`src/rtl/seg_scan_ctrl.sv`:
```
// Four-digit seven-segment scan controller with frame-aligned load/ack.
// Optional LEADING_ZERO_BLANK_EN turns off anodes of leading zero digits.
module seg_scan_ctrl #(
   parameter int REFRESH_DIV = 100000
) (
   input  logic        clk,
   input  logic        rst_n,
   input  logic [15:0] bcd_in,
   input  logic        load,
   output logic        load_ack,
   output logic [3:0]  led_bcd,
   output logic [3:0]  an
);

   localparam int PW = (REFRESH_DIV > 2) ? $clog2(REFRESH_DIV) : 1;
   localparam logic [PW-1:0] P_LAST = PW'(REFRESH_DIV - 1);

   logic [PW-1:0] r_presc;
   logic [1:0]    r_idx;
   logic [15:0]   r_disp;
   logic [15:0]   r_shd;
   logic          r_pend;
   logic          r_ack;
   logic [3:0]    r_led;
   logic [3:0]    r_an;

   logic          w_tick;
   logic          w_wrap;
   logic [PW-1:0] w_presc_nxt;
   logic [1:0]    w_idx_nxt;
   logic [15:0]   w_disp_nxt;
   logic [15:0]   w_shd_nxt;
   logic          w_pend_nxt;
   logic          w_ack_nxt;
   logic [3:0]    w_led_nxt;
   logic [3:0]    w_an_nxt;
   logic          w_blank;

   assign w_tick = (r_presc == P_LAST);
   assign w_wrap = w_tick && (r_idx == 2'd3);

   // Next-state: slot stepping, shadow capture and frame-aligned transfer
   always_comb begin
      w_presc_nxt = w_tick ? '0 : r_presc + PW'(1);
      w_idx_nxt   = w_tick ? r_idx + 2'd1 : r_idx;
      w_shd_nxt   = load ? bcd_in : r_shd;
      w_pend_nxt  = r_pend | load;
      w_disp_nxt  = r_disp;
      w_ack_nxt   = 1'b0;
      if (w_wrap) begin
         if (load) begin
            w_disp_nxt = bcd_in;
            w_pend_nxt = 1'b0;
            w_ack_nxt  = 1'b1;
         end else if (r_pend) begin
            w_disp_nxt = r_shd;
            w_pend_nxt = 1'b0;
            w_ack_nxt  = 1'b1;
         end
      end
   end

   // Output decode from next-state digit index and display value
   always_comb begin
      w_led_nxt = w_disp_nxt[4*w_idx_nxt +: 4];
      w_blank   = 1'b0;
`ifdef LEADING_ZERO_BLANK_EN
      unique case (w_idx_nxt)
         2'd3:    w_blank = (w_disp_nxt[15:12] == 4'h0);
         2'd2:    w_blank = (w_disp_nxt[15:8] == 8'h00);
         2'd1:    w_blank = (w_disp_nxt[15:4] == 12'h000);
         default: w_blank = 1'b0;
      endcase
`endif
      w_an_nxt = w_blank ? 4'b1111 : ~(4'b0001 << w_idx_nxt);
   end

   // State and registered outputs, synchronous active-low reset
   always_ff @(posedge clk) begin
      if (!rst_n) begin
         r_presc <= '0;
         r_idx   <= 2'd0;
         r_disp  <= 16'h0000;
         r_shd   <= 16'h0000;
         r_pend  <= 1'b0;
         r_ack   <= 1'b0;
         r_led   <= 4'h0;
         r_an    <= 4'b1111;
      end else begin
         r_presc <= w_presc_nxt;
         r_idx   <= w_idx_nxt;
         r_disp  <= w_disp_nxt;
         r_shd   <= w_shd_nxt;
         r_pend  <= w_pend_nxt;
         r_ack   <= w_ack_nxt;
         r_led   <= w_led_nxt;
         r_an    <= w_an_nxt;
      end
   end

   assign load_ack = r_ack;
   assign led_bcd  = r_led;
   assign an       = r_an;

endmodule
```
`config.mk`:
```
export PLATFORM = asap7
export DESIGN_NAME = seg_scan_ctrl
export DESIGN_NICKNAME = d
export VERILOG_FILES = /design/src/rtl/seg_scan_ctrl.sv
export SDC_FILE = /design/constraint.sdc
export NUM_CORES = 1
export LEC_CHECK = 0
export ABC_AREA = 1
export BUFFER_PORTS_ARGS = -buffer_cell BUFx3_ASAP7_75t_R
export CAP_MARGIN = 0
export CORE_MARGIN = 2.5
export CORE_UTILIZATION = 65
export CORNER = TC
export CTS_CLUSTER_DIAMETER = 20
export DETAILED_ROUTE_END_ITERATION = 7
export PLACE_DENSITY = 0.95
export SLEW_MARGIN = 10
export SYNTH_ARGS = -nofsm -noshare
export SYNTH_HDL_FRONTEND = slang
export SYNTH_SLANG_ARGS = --single-unit
```
`constraint.sdc`:
```
# times in ps, capacitances in fF
create_clock -name clk -period 415 [get_ports clk]
set_input_delay 41.5 -clock clk [delete_from_list [all_inputs] [get_ports clk]]
set_output_delay 41.5 -clock clk [all_outputs]
set_load 1 [all_outputs]
```
---- Yosys cells after proc, flatten, opt, wreduce, memory -nomap -nowiden ----
Index checks and enable logic that the tools add are counted.
word-level totals
  logic and storage cells ................. 29
  register bits ........................... 61
  input bits .............................. 19
cells by class
  muxes and demuxes ....................... 9
  $add $sub $neg .......................... 2
  eq/ne operators ......................... 2
  reductions and logical operators ........ 3
  shifts and indexed selects .............. 2
  bitwise logic cells ..................... 3
operator list
  operator               number
  $mux 16                3
  $add 17x1->17 const B  1
  $eq 17x17->1 const B   1
  $shiftx 16x5->4        1
  $mux 1                 5
  $not 4->4              1
  $shl 1x2->4 const A    1
  $add 2x1->2 const B    1
  $eq 2x2->1 const B     1
  $mux 2                 1
  $reduce_and 2->1       1
  $reduce_or 2->1        1
  $logic_and 1x1->1      1
  $not 1->1              1
  $or 1x1->1             1

---- Depth between registers and ports, before layout ----
Gate-level depths: netlist (run 1).
  depth in word-level cells ............... 4
  gate-level depth with buffers ........... 11
  gate-level depth less buffers ........... 10

---- Worst setup path after synthesis (run 1) ----
No wires, ideal clock.
  path type ............................... reg2reg
  start point ............................. register r_presc[0]
  end point ............................... register r_presc[15]
  clock period less this slack ............ 280.7 ps
  arrival ................................. 262.1 ps
  stages on the path, launching flop included .. 10
  slack ................................... 134.3 ps
  data required time ...................... 396.4 ps
  cell sequence ........................... DFFHQNx1 > NOR2x2 > NAND2x2 > OR3x2 > NOR2x1 > NAND2x2 > NOR2x2 > NAND2x2 > OA21x2 > NOR2x2
between the ends
  cells in the longest elaborated chain, start to end .. 2
  elaborated cells between the ends (all ways) .. 3
RTL lines
  item                                                   line  text
  start, declared                                        18    logic [PW-1:0] r_presc;
  start signal, assigned                                 90    r_presc <= w_presc_nxt;
  branches (longest 2 deep; another with $add 17x1->17)  -
Several ways; the timed one is not identified.
A chain may end at the register's enable or synchronous reset.

---- Worst setup path in the final report (run 1) ----
Same ends and word-level chain as after synthesis.

==> results of run 1 <==
-- registers in the layout, summed over array words and instances, names as in the netlist --
signal	cells
r_shd	16
load_ack	1
r_pend	1
r_disp	16
an	4
led_bcd	4
r_idx	2
r_presc	17
-- path summary, 6_finish.rpt --
kind,startpoint,end,slack [ps]
setup / recovery,r_presc[0]$_SDFF_PP0_,r_presc[15]$_SDFF_PP0_,70
hold / removal,bcd_in[14],r_shd[14]$_SDFFE_PN0P_,10
setup reg to reg,r_presc[0]$_SDFF_PP0_,r_presc[15]$_SDFF_PP0_,70
hold reg to reg,r_shd[4]$_SDFFE_PN0P_,r_shd[4]$_SDFFE_PN0P_,66
-- stage by stage --
step	hold slack, ps	utilization [%]
after global placement	65.41	70.97
after global routing	5.531	74.25
after CTS	0.4508	74.16
after floorplan	44.07	-
after detailed placement	65.82	70.97
final	9.950	74.25
-- worst reg2reg max path, stage delays in order, from the launching register on --
cell	delay [ps]
DFFHQNx1	72
NOR2x2	25
NAND2x2	26
INVx2	18
NAND2x2	17
NOR3x2	51
NOR2x2	56
INVx1	24
AO21x1	31
NOR2x2	11
-- layer usage --
layer  vias to the layer above  GRT usage [%]  wire (um)
M1                        1371              -          -
M2                        1766          11.98        334
M3                         169          11.04        417
M4                          20          2.196         70
M5                           0          1.761         27
M6                           0              0          0
M7                           -              0          0
-- power breakdown --
group	leakage [nW]	switching, mW	total (mW)	internal [mW]
Clock	2.29	0.0645	0.140	0.0754
Sequential	13.5	0.00226	0.178	0.176
Combinational	33.1	0.0197	0.0364	0.0167
-- synthesized netlist by cell type --
library cell | number | area (um^2)
BUFx3 | 3 | 0.2624
OR3x2 | 1 | 0.1021
OAI21x1 | 39 | 4.549
DFFHQNx1 | 61 | 17.79
NOR2x2 | 9 | 1.312
INVx3 | 1 | 0.07290
NAND3x2 | 1 | 0.2916
XOR2x2 | 1 | 0.1604
NAND2x1 | 44 | 3.849
AND2x2 | 16 | 1.400
NOR3x2 | 1 | 0.2916
AOI21x1 | 45 | 5.249
OA21x2 | 11 | 1.123
AO21x1 | 25 | 2.187
NOR2x1 | 21 | 1.837
OR3x1 | 4 | 0.3499
AND3x1 | 17 | 1.487
NOR3x1 | 1 | 0.1604
NAND3x1 | 18 | 2.887
BUFx2 | 13 | 0.9477
NAND2x2 | 5 | 0.7290
INVx2 | 2 | 0.1166
INVx1 | 47 | 2.056
XNOR2x2 | 1 | 0.1604
BUFx6f | 3 | 0.4374
AND2x4 | 2 | 0.2916
OA211x2 | 2 | 0.2333
BUFx12f | 1 | 0.2624
OR2x2 | 9 | 0.7873
-- cells by family after synthesis --
| kind of cell | Yosys count | synth area share (%) |
|---|---|---|
| and+or+nand+nor | 149 | 30.70 |
| AOI/OAI and AO/OA | 122 | 25.96 |
| buffers and inverters | 70 | 8.087 |
| DFF | 61 | 34.62 |
| xor gates and xnor gates | 2 | 0.6243 |
-- what timing repair did --
action,CTS,global route
hold buffers,8,1
gates resized for setup,0,0
endpoints found under the hold margin,10,1
-- cell type report --
class                   count  area [um^2]  share of cell area, %
multi-input cells         273        29.44                  52.13
flip-flops and latches     61        17.79                  31.50
repair buffers             39        3.281                  5.809
inverters                  50        2.260                  4.002
well taps                  64        1.866                  3.305
clock buffers              15        1.764                  3.124
clock inverters             1      0.07290                 0.1291
==> out/metrics.cfg, run 1 <==
[run_status]
status = finished clean

[logic_synthesis]
synth_cell_types = 29
synth.avg_cell_area_um2 = 0.1272
yosys_register_bits = 61
seq_area_frac_synth_pct = 34.62
syn_nets = 423
netlist_area_um2 = 51.38
syn_inst = 404
yosysWarningCount = 1

[floorplanning]
start_util_pct = 67.56
die_h_um = 13.89
row_count = 32
fp.dieW_um = 13.89
dieArea_um2 = 192.9
coreArea_um2 = 76.05
pin_count = 28

[routing]
viasPerCell = 6.612
dr.pass1.iters = 6
finalWirelength_um = 850
drc = 0
wl_per_cell_um = 1.690
vias = 3326
detail-route-antenna-nets = 0
first_iter_violations = 58

[grt]
grt_usage_pct = 5.558
grt_pass1_wl_um = 1431
grt_pass1_vias = 3208
grt_max_degree = 51
grt_overflow_total = 0

[setup_path]
crit_path_frequent_cell = NOR2x2
r2r_cells = 9
startpoint_type = flop
worst-endpoint-arrival_ps = 397
path_buf_inv = 2
endpoint_kind = flop
required_ps = 467
critical_path_class = flop to flop
slowest_delay_ps = 72
critPathTopFamily = simple AND/OR/NAND/NOR gates
crit_fanout = 17
crit_chain = NOR2x2 > NAND2x2 > INVx2 > NAND2x2 > NOR3x2 > NOR2x2 > INVx1 > AO21x1 > NOR2x2
cp.depth = 9
crit_path_top_delay_cell = DFFHQNx1

[placement]
place_ws_ps = 73.54
io_buffers = 27
dpl-instance-area_um2 = 53.98
place_congestion = 0.5340
placed_cells = 478
dp_hpwl_um = 612.3

[sta]
finalWorstSetupSlack_ps = 70.00
clock.fmax_mhz = 2899
hold_viol = 0
min_period_ps = 345.0
setup_viol = 0
finalSetupTns_ps = 0
fin_skew_ps = 6.682
slew_headroom_pct = 56.08
rsz0062_at_grt = false
worstMarginPinSlew_ps = 140.6
maxSlewViolCount = 0
finalCritPeriodShare_pct = 83.13

[cts]
clock_latency_ps = 64
clockRootBuffer = BUFx2
cts.sinks = 61
postCtsSetupBuffers = 0
clock_path_buffers = 2
tritoncts = done
htreeDepth = 3
clkTransAtPathRegs_ps = 34
cts_made_buffers = 9

[flow_run]
drv_cap = 0

[final_layout]
antenna_cells = 0
fillers = 344
nNetsFinal = 453
area_delta_synth_final_pct = 9.903
layoutNonFillerInstCount = 503
drive_gt1_share_pct = 26.88
final_common_cell = DFFHQNx1
final_cell_mix = DFFHQNx1, INVx1, AOI21x1
stdcell_area_um2 = 56.47

[pwr]
p_leak_nw = 48.86
power_density_nw_per_um2 = 6281
finalPower_mw = 0.3547
vdd_ir_drop_max_v = 0.002024

[worst_hold_path]
hp-class = primary input to flop
hold_path_depth = 4

Power figures use the tool's default switching activity.
==> run 2: changes to the inputs <==
--- a/config.mk
+++ b/config.mk
@@ -9,11 +9,11 @@
 export BUFFER_PORTS_ARGS = -buffer_cell BUFx3_ASAP7_75t_R
 export CAP_MARGIN = 0
 export CORE_MARGIN = 2.5
-export CORE_UTILIZATION = 65
+export CORE_UTILIZATION = 55
 export CORNER = TC
 export CTS_CLUSTER_DIAMETER = 20
 export DETAILED_ROUTE_END_ITERATION = 7
-export PLACE_DENSITY = 0.95
+export PLACE_DENSITY = 0.86
 export SLEW_MARGIN = 10
 export SYNTH_ARGS = -nofsm -noshare
 export SYNTH_HDL_FRONTEND = slang
==> constraint.sdc (replaced) <==
# times in ps, capacitances in fF
create_clock -name clk -period 295 [get_ports clk]
set_input_delay 29.5 -clock clk [delete_from_list [all_inputs] [get_ports clk]]
set_output_delay 29.5 -clock clk [all_outputs]
set_load 1 [all_outputs]
==> out/metrics.cfg, run 2 (synthesis gave the netlist of run 1 again) <==
[final_layout]
regMostFlops = r_presc
layoutNonFillerInstCount = 533  ; +6.0%
final_common_cell = DFFHQNx1
nNetsFinal = 481  ; +6.2%
register_area_um2 = 17.79  ; unchanged
stdcell_area_um2 = 58.66  ; +3.9%
antenna_cells = 0  ; unchanged
largest_reg_flops = 17  ; unchanged
drive_gt1_share_pct = 31.53  ; +4.7 points
fillers = 450  ; +31%
final_cell_mix = DFFHQNx1, BUFx3, INVx1, AOI21x1, NAND2x1
area_delta_synth_final_pct = 14.16
multiInputGateArea_um2 = 29.57  ; +0.45%
top_regs = r_presc (17), r_disp (16), r_shd (16)

[floorplanning]
die_h_um = 14.67  ; +5.6%
start_util_pct = 56.57  ; -11 points
fp.dieW_um = 14.67  ; +5.6%
row_count = 35  ; +9.4%
dieArea_um2 = 215.1  ; +11%
pin_count = 28  ; unchanged
coreArea_um2 = 90.83  ; +19%

[setup_path]
worst-endpoint-arrival_ps = 331  ; -66 ps
critical_path_class = flop to flop
required_ps = 339  ; -127 ps
r2r-start = r_presc[11]$_SDFF_PP0_
crit_path_top_delay_cell = DFFHQNx1
slowest_delay_ps = 73  ; about the same
r2r_end = led_bcd[2]$_SDFF_PN0_
path_buf_inv = 1  ; -1
endpoint_kind = flop
r2r_cells = 9  ; unchanged
startpoint_type = flop
r2r_slack_ps = 9  ; -61 ps
crit_fanout = 6  ; -11
crit_chain = AND2x2 > NAND2x1 > NOR3x1 > NAND3x1 > NAND2x1 > AND2x4 > INVx2 > OAI21x1 > AOI21x1
critPathTopFamily = simple AND/OR/NAND/NOR gates
crit_path_frequent_cell = NAND2x1

[sta]
fin_skew_ps = 4.935  ; -1.746 ps
finalCritPeriodShare_pct = 96.99  ; +14 points
maxSlewViolCount = 0  ; unchanged
hold_viol = 0  ; unchanged
slew_headroom_pct = 63.74  ; +7.7 points
worstMarginPinSlew_ps = 116.0  ; -24.52 ps
setup_viol = 0  ; unchanged
clock.fmax_mhz = 3495  ; +21%
min_period_ps = 286.1  ; -58.89 ps

[worst_hold_path]
hold_path_depth = 3  ; -1
hold_path_end = r_presc[3]$_SDFF_PP0_
hold_start = rst_n
hp-class = primary input to flop

[routing]
finalWirelength_um = 863  ; +1.5%
detail-route-antenna-nets = 0  ; unchanged
drc = 0  ; unchanged
wl_per_cell_um = 1.619  ; -4.2%
first_iter_violations = 54  ; -6.9%
viasPerCell = 6.265  ; -5.3%
dr_wl_m4_um = 63  ; -10%
drt-m2-wl_um = 361  ; +8.1%
vias = 3339  ; +0.39%
dr.pass1.iters = 4  ; -2
wl_m3_um = 411  ; -1.4%

[flow_run]
drv_cap = 0  ; unchanged

[cts]
clock_path_buffers = 2  ; unchanged
tritoncts = done
clock_latency_ps = 61  ; -4 ps
cts.sinks = 61  ; unchanged
clkTransAtPathRegs_ps = 28  ; -5 ps
htreeDepth = 3  ; unchanged
clockRootBuffer = BUFx2
cts_made_buffers = 9  ; unchanged

[pwr]
p_leak_nw = 53.42  ; +9.3%
vdd_ir_drop_max_v = 0.001905  ; -5.9%
power_density_nw_per_um2 = 7243  ; +15%

[placement]
dpl-instance-area_um2 = 55.61  ; +3.0%
io_buffers = 27  ; unchanged
place_congestion = 0.5543  ; +3.8%
placed_cells = 498  ; +4.2%
dp_hpwl_um = 627.5  ; +2.5%

[grt]
grt_pass1_vias = 3173  ; -1.1%
grt_overflow_total = 0  ; unchanged
grt_pass1_wl_um = 1411  ; -1.4%
grt_max_degree = 30  ; -41%
grt_usage_pct = 4.951  ; -0.61 points

[run_status]
status = finished clean

[run 2: routing by layer]
metal / share of wire (%) / track usage, % / vias to the layer above
M1: - / - / 1422
M2: 42 / 11.46 / 1757
M3: 48 / 9.160 / 135
M4: 7.3 / 1.643 / 25
M5: 3.1 / 1.918 / 0
M6: 0 / 0 / 0
M7: 0 / 0 / -
[run 2: metrics by stage]
step / utilization [%] / TNS, ps / setup slack (ps) / hold slack, ps / power, mW
2_1_floorplan: - / 0 / 14.26 / 32.07 / 0.3016
6_report: 64.57 / 0 / 8.887 / 5.348 / 0.4249
3_3_place_gp: 61.22 / 0 / 8.731 / 55.91 / 0.3121
3_5_place_dp: 61.22 / 0 / 3.745 / 56.85 / 0.3125
5_1_grt: 64.57 / -2.306 / -1.103 / 1.474 / 0.4358
4_1_cts: 62.91 / 0 / 0.7977 / 1.135 / 0.4238
[run 2: how the worst max path moves through the flow]
stage / slack [ps] / end / from / depth (start not counted)
after floorplan: 14 / r_presc[15]$_SDFF_PP0_ / r_presc[0]$_SDFF_PP0_ / 9
after global placement: 9 / r_presc[15]$_SDFF_PP0_ / r_presc[1]$_SDFF_PP0_ / 9
after detailed placement: 4 / r_presc[15]$_SDFF_PP0_ / r_presc[1]$_SDFF_PP0_ / 9
after CTS: 0.8 / led_bcd[2]$_SDFF_PN0_ / r_presc[1]$_SDFF_PP0_ / 10
after global routing: -1 / led_bcd[1]$_SDFF_PN0_ / r_presc[11]$_SDFF_PP0_ / 9
final: 9 / led_bcd[2]$_SDFF_PN0_ / r_presc[11]$_SDFF_PP0_ / 9
[run 2: final cells by class]
type	count	share of cell area [%]
Multi-Input combinational cell	273	50.41
Sequential cell	61	30.33
Timing Repair Buffer	67	10.42
Inverter	50	3.878
Tap cell	70	3.480
Clock buffer	12	1.491
[run 2: repair_timing]
item / in CTS / in global routing
resized for setup: 0 / 8
hold endpoints to repair: 11 / 4
setup endpoints to repair: 0 / 5
hold buffers: 9 / 4
setup buffers: 0 / 9
[run 2: power breakdown]
group	switching, mW	total [mW]	internal (mW)
Combinational	0.0288	0.0555	0.0267
Clock	0.0781	0.119	0.0405
Sequential	0.00298	0.251	0.248
Total	0.110	0.425	0.315
[run 2: worst register-to-register path: cells and delay by family (launching register included)]
family | cells | stage delay [ps]
buffers and inverters | 1 | 22
flip-flops | 1 | 73
AND/OR/NAND/NOR | 6 | 143
AO/OA/AOI/OAI | 2 | 32
==> run 3: changes to the inputs <==
==> constraint.sdc (replaced) <==
# times in ps, capacitances in fF
create_clock -name clk -period 240 [get_ports clk]
set_input_delay 24 -clock clk [delete_from_list [all_inputs] [get_ports clk]]
set_output_delay 24 -clock clk [all_outputs]
set_load 1 [all_outputs]
==> out/metrics.cfg, run 3 (synthesis gave the netlist of run 1 again) <==
[final_layout]
nNetsFinal = 554  ; +15%
regMostFlops = r_presc
multiInputGateArea_um2 = 30.20  ; +2.1%
fillers = 351  ; -22%
final_cell_mix = BUFx3, DFFHQNx1, AOI21x1
largest_reg_flops = 17  ; unchanged
antenna_cells = 0  ; unchanged
final_common_cell = BUFx3
area_delta_synth_final_pct = 29.71
register_area_um2 = 17.80  ; about the same
drive_gt1_share_pct = 42.41  ; +11 points
top_regs = r_presc (17), r_disp (16), r_shd (16)

[routing]
dr.pass1.iters = 4  ; unchanged
vias = 3866  ; +16%
drc = 0  ; unchanged
finalWirelength_um = 1063  ; +23%
viasPerCell = 6.338  ; +1.2%
first_iter_violations = 68  ; +26%
wl_per_cell_um = 1.743  ; +7.6%
detail-route-antenna-nets = 0  ; unchanged

[placement]
place_congestion = 0.5462  ; -1.5%
place_ws_ps = -30.70  ; -34.44 ps
dp_hpwl_um = 695.1  ; +11%
io_buffers = 27  ; unchanged

[flow_run]
drv_cap = 0  ; unchanged

[pwr]
finalPower_mw = 0.5890  ; +39%
p_leak_nw = 70.05  ; +31%
vdd_ir_drop_max_v = 0.002958  ; +55%
power_density_nw_per_um2 = 8837  ; +22%

[cts]
clock_latency_ps = 64  ; +3 ps
cts_made_buffers = 9  ; unchanged
clkTransAtPathRegs_ps = 33  ; +5 ps
clockRootBuffer = BUFx2
cts.sinks = 61  ; unchanged
tritoncts = done
htreeDepth = 3  ; unchanged
clock_path_buffers = 2  ; unchanged

[sta]
min_period_ps = 282.0  ; -4.107 ps
slew_headroom_pct = 63.40  ; -0.34 points
holdWs_ps = 7.231  ; +1.883 ps
finalWorstSetupSlack_ps = -42.01  ; -50.89 ps
hold_viol = 0  ; unchanged
clock.fmax_mhz = 3546  ; +1.5%
maxSlewViolCount = 0  ; unchanged
rsz0062_at_grt = true
finalCritPeriodShare_pct = 117.5  ; +21 points
fin_skew_ps = 6.545  ; +1.610 ps
worstMarginPinSlew_ps = 117.1  ; +1.093 ps
setup_viol = 42  ; +42

[grt]
grt_usage_pct = 5.945  ; +0.99 points
grt_overflow_total = 0  ; unchanged
grt_pass1_vias = 3622  ; +14%
grt_max_degree = 40  ; +33%
grt_pass1_wl_um = 1658  ; +18%

[run_status]
failed_checks = setup timing
status = finished, violations left

[floorplanning]
die_h_um = 14.67  ; unchanged
dieArea_um2 = 215.1  ; unchanged
start_util_pct = 56.57  ; unchanged
row_count = 35  ; unchanged
pin_count = 28  ; unchanged
fp.dieW_um = 14.67  ; unchanged
coreArea_um2 = 90.83  ; unchanged

[setup_path]
critical_path_class = flop to flop
crit_fanout = 8  ; +2
worst-endpoint-arrival_ps = 329  ; about the same
endpoint_kind = flop
required_ps = 287  ; -52 ps
startpoint_type = flop

[worst_hold_path]
hp-class = primary input to flop

-- run 3: changes by cell type in the layout (fill, tap and decap cells not counted), moves of 2 or more --
cell     change
BUFx3       +51
BUFx2       +11
INVx3        +2
BUFx6f       +7
NAND2x1      -3
NAND2x2      +3
AND3x4       +2
BUFx10       +2
BUFx4f       +2
-- run 3: layer usage --
metal  vias up  part of all wire, %  wire length (um)  track usage (%)
M7           -                    0                 0                0
M6           0                    0                 0                0
M5           0                  3.1                33            1.900
M4          30                  7.7                82            1.828
M3         187                   51               542            11.99
M2        2078                   38               404            13.09
M1        1571                    -                 -                -
-- run 3: layout make-up --
| class | count | share of cell area (%) |
|---|---|---|
| clock buffers | 14 | 2.056 |
| clock inverters | 2 | 0.2188 |
| inverters | 50 | 3.435 |
| multi-input cells | 274 | 45.31 |
| flip-flops and latches | 61 | 26.71 |
| well taps | 70 | 3.063 |
| repair buffers | 139 | 19.21 |
-- run 3: path summary, 6_finish.rpt --
kind	from	end	slack [ps]	cells after the start
setup reg to reg	r_presc[8]$_SDFF_PP0_	led_bcd[1]$_SDFF_PN0_	-42	10
hold / removal	rst_n	r_idx[1]$_SDFF_PN0_	7	3
hold reg to reg	r_shd[1]$_SDFFE_PN0P_	r_shd[1]$_SDFFE_PN0P_	65	2
setup / recovery	r_presc[8]$_SDFF_PP0_	led_bcd[1]$_SDFF_PN0_	-42	10
-- run 3: metrics by stage --
stage / TNS, ps / util, % / cell area [um^2] / std cells
2_1_floorplan: -639.0 / - / 51.61 / 404
3_3_place_gp: -499.9 / 66.74 / 60.62 / 550
3_5_place_dp: -640.6 / 66.74 / 60.62 / 550
4_1_cts: -771.9 / 72.17 / 65.55 / 602
5_1_grt: -1260 / 73.37 / 66.65 / 610
6_report: -849.9 / 73.37 / 66.65 / 610
-- run 3: repair_timing --
item	in CTS	in global routing
cloned	2	0
hold buffers	26	0
endpoints found under the setup margin	42	42
pin swaps	19	16
gates resized for setup	9	11
endpoints found under the hold margin	22	0
setup buffers	9	10
-- run 3: power by group --
part	total, mW	internal [mW]	switching, mW	leakage [nW]
clock network	0.207	0.0944	0.112	1.72
registers	0.308	0.304	0.00379	13.5
logic	0.0743	0.0369	0.0373	54.8
-- run 3: critical path: stages, from the launching register on --
cell      delay [ps]
DFFHQNx1          68
INVx1             18
NOR2x1            17
NAND2x2           19
NOR3x1            20
NAND3x1           26
NAND2x1           18
BUFx6f            26
AOI21x1           20
OAI21x1           14
AOI21x1           13
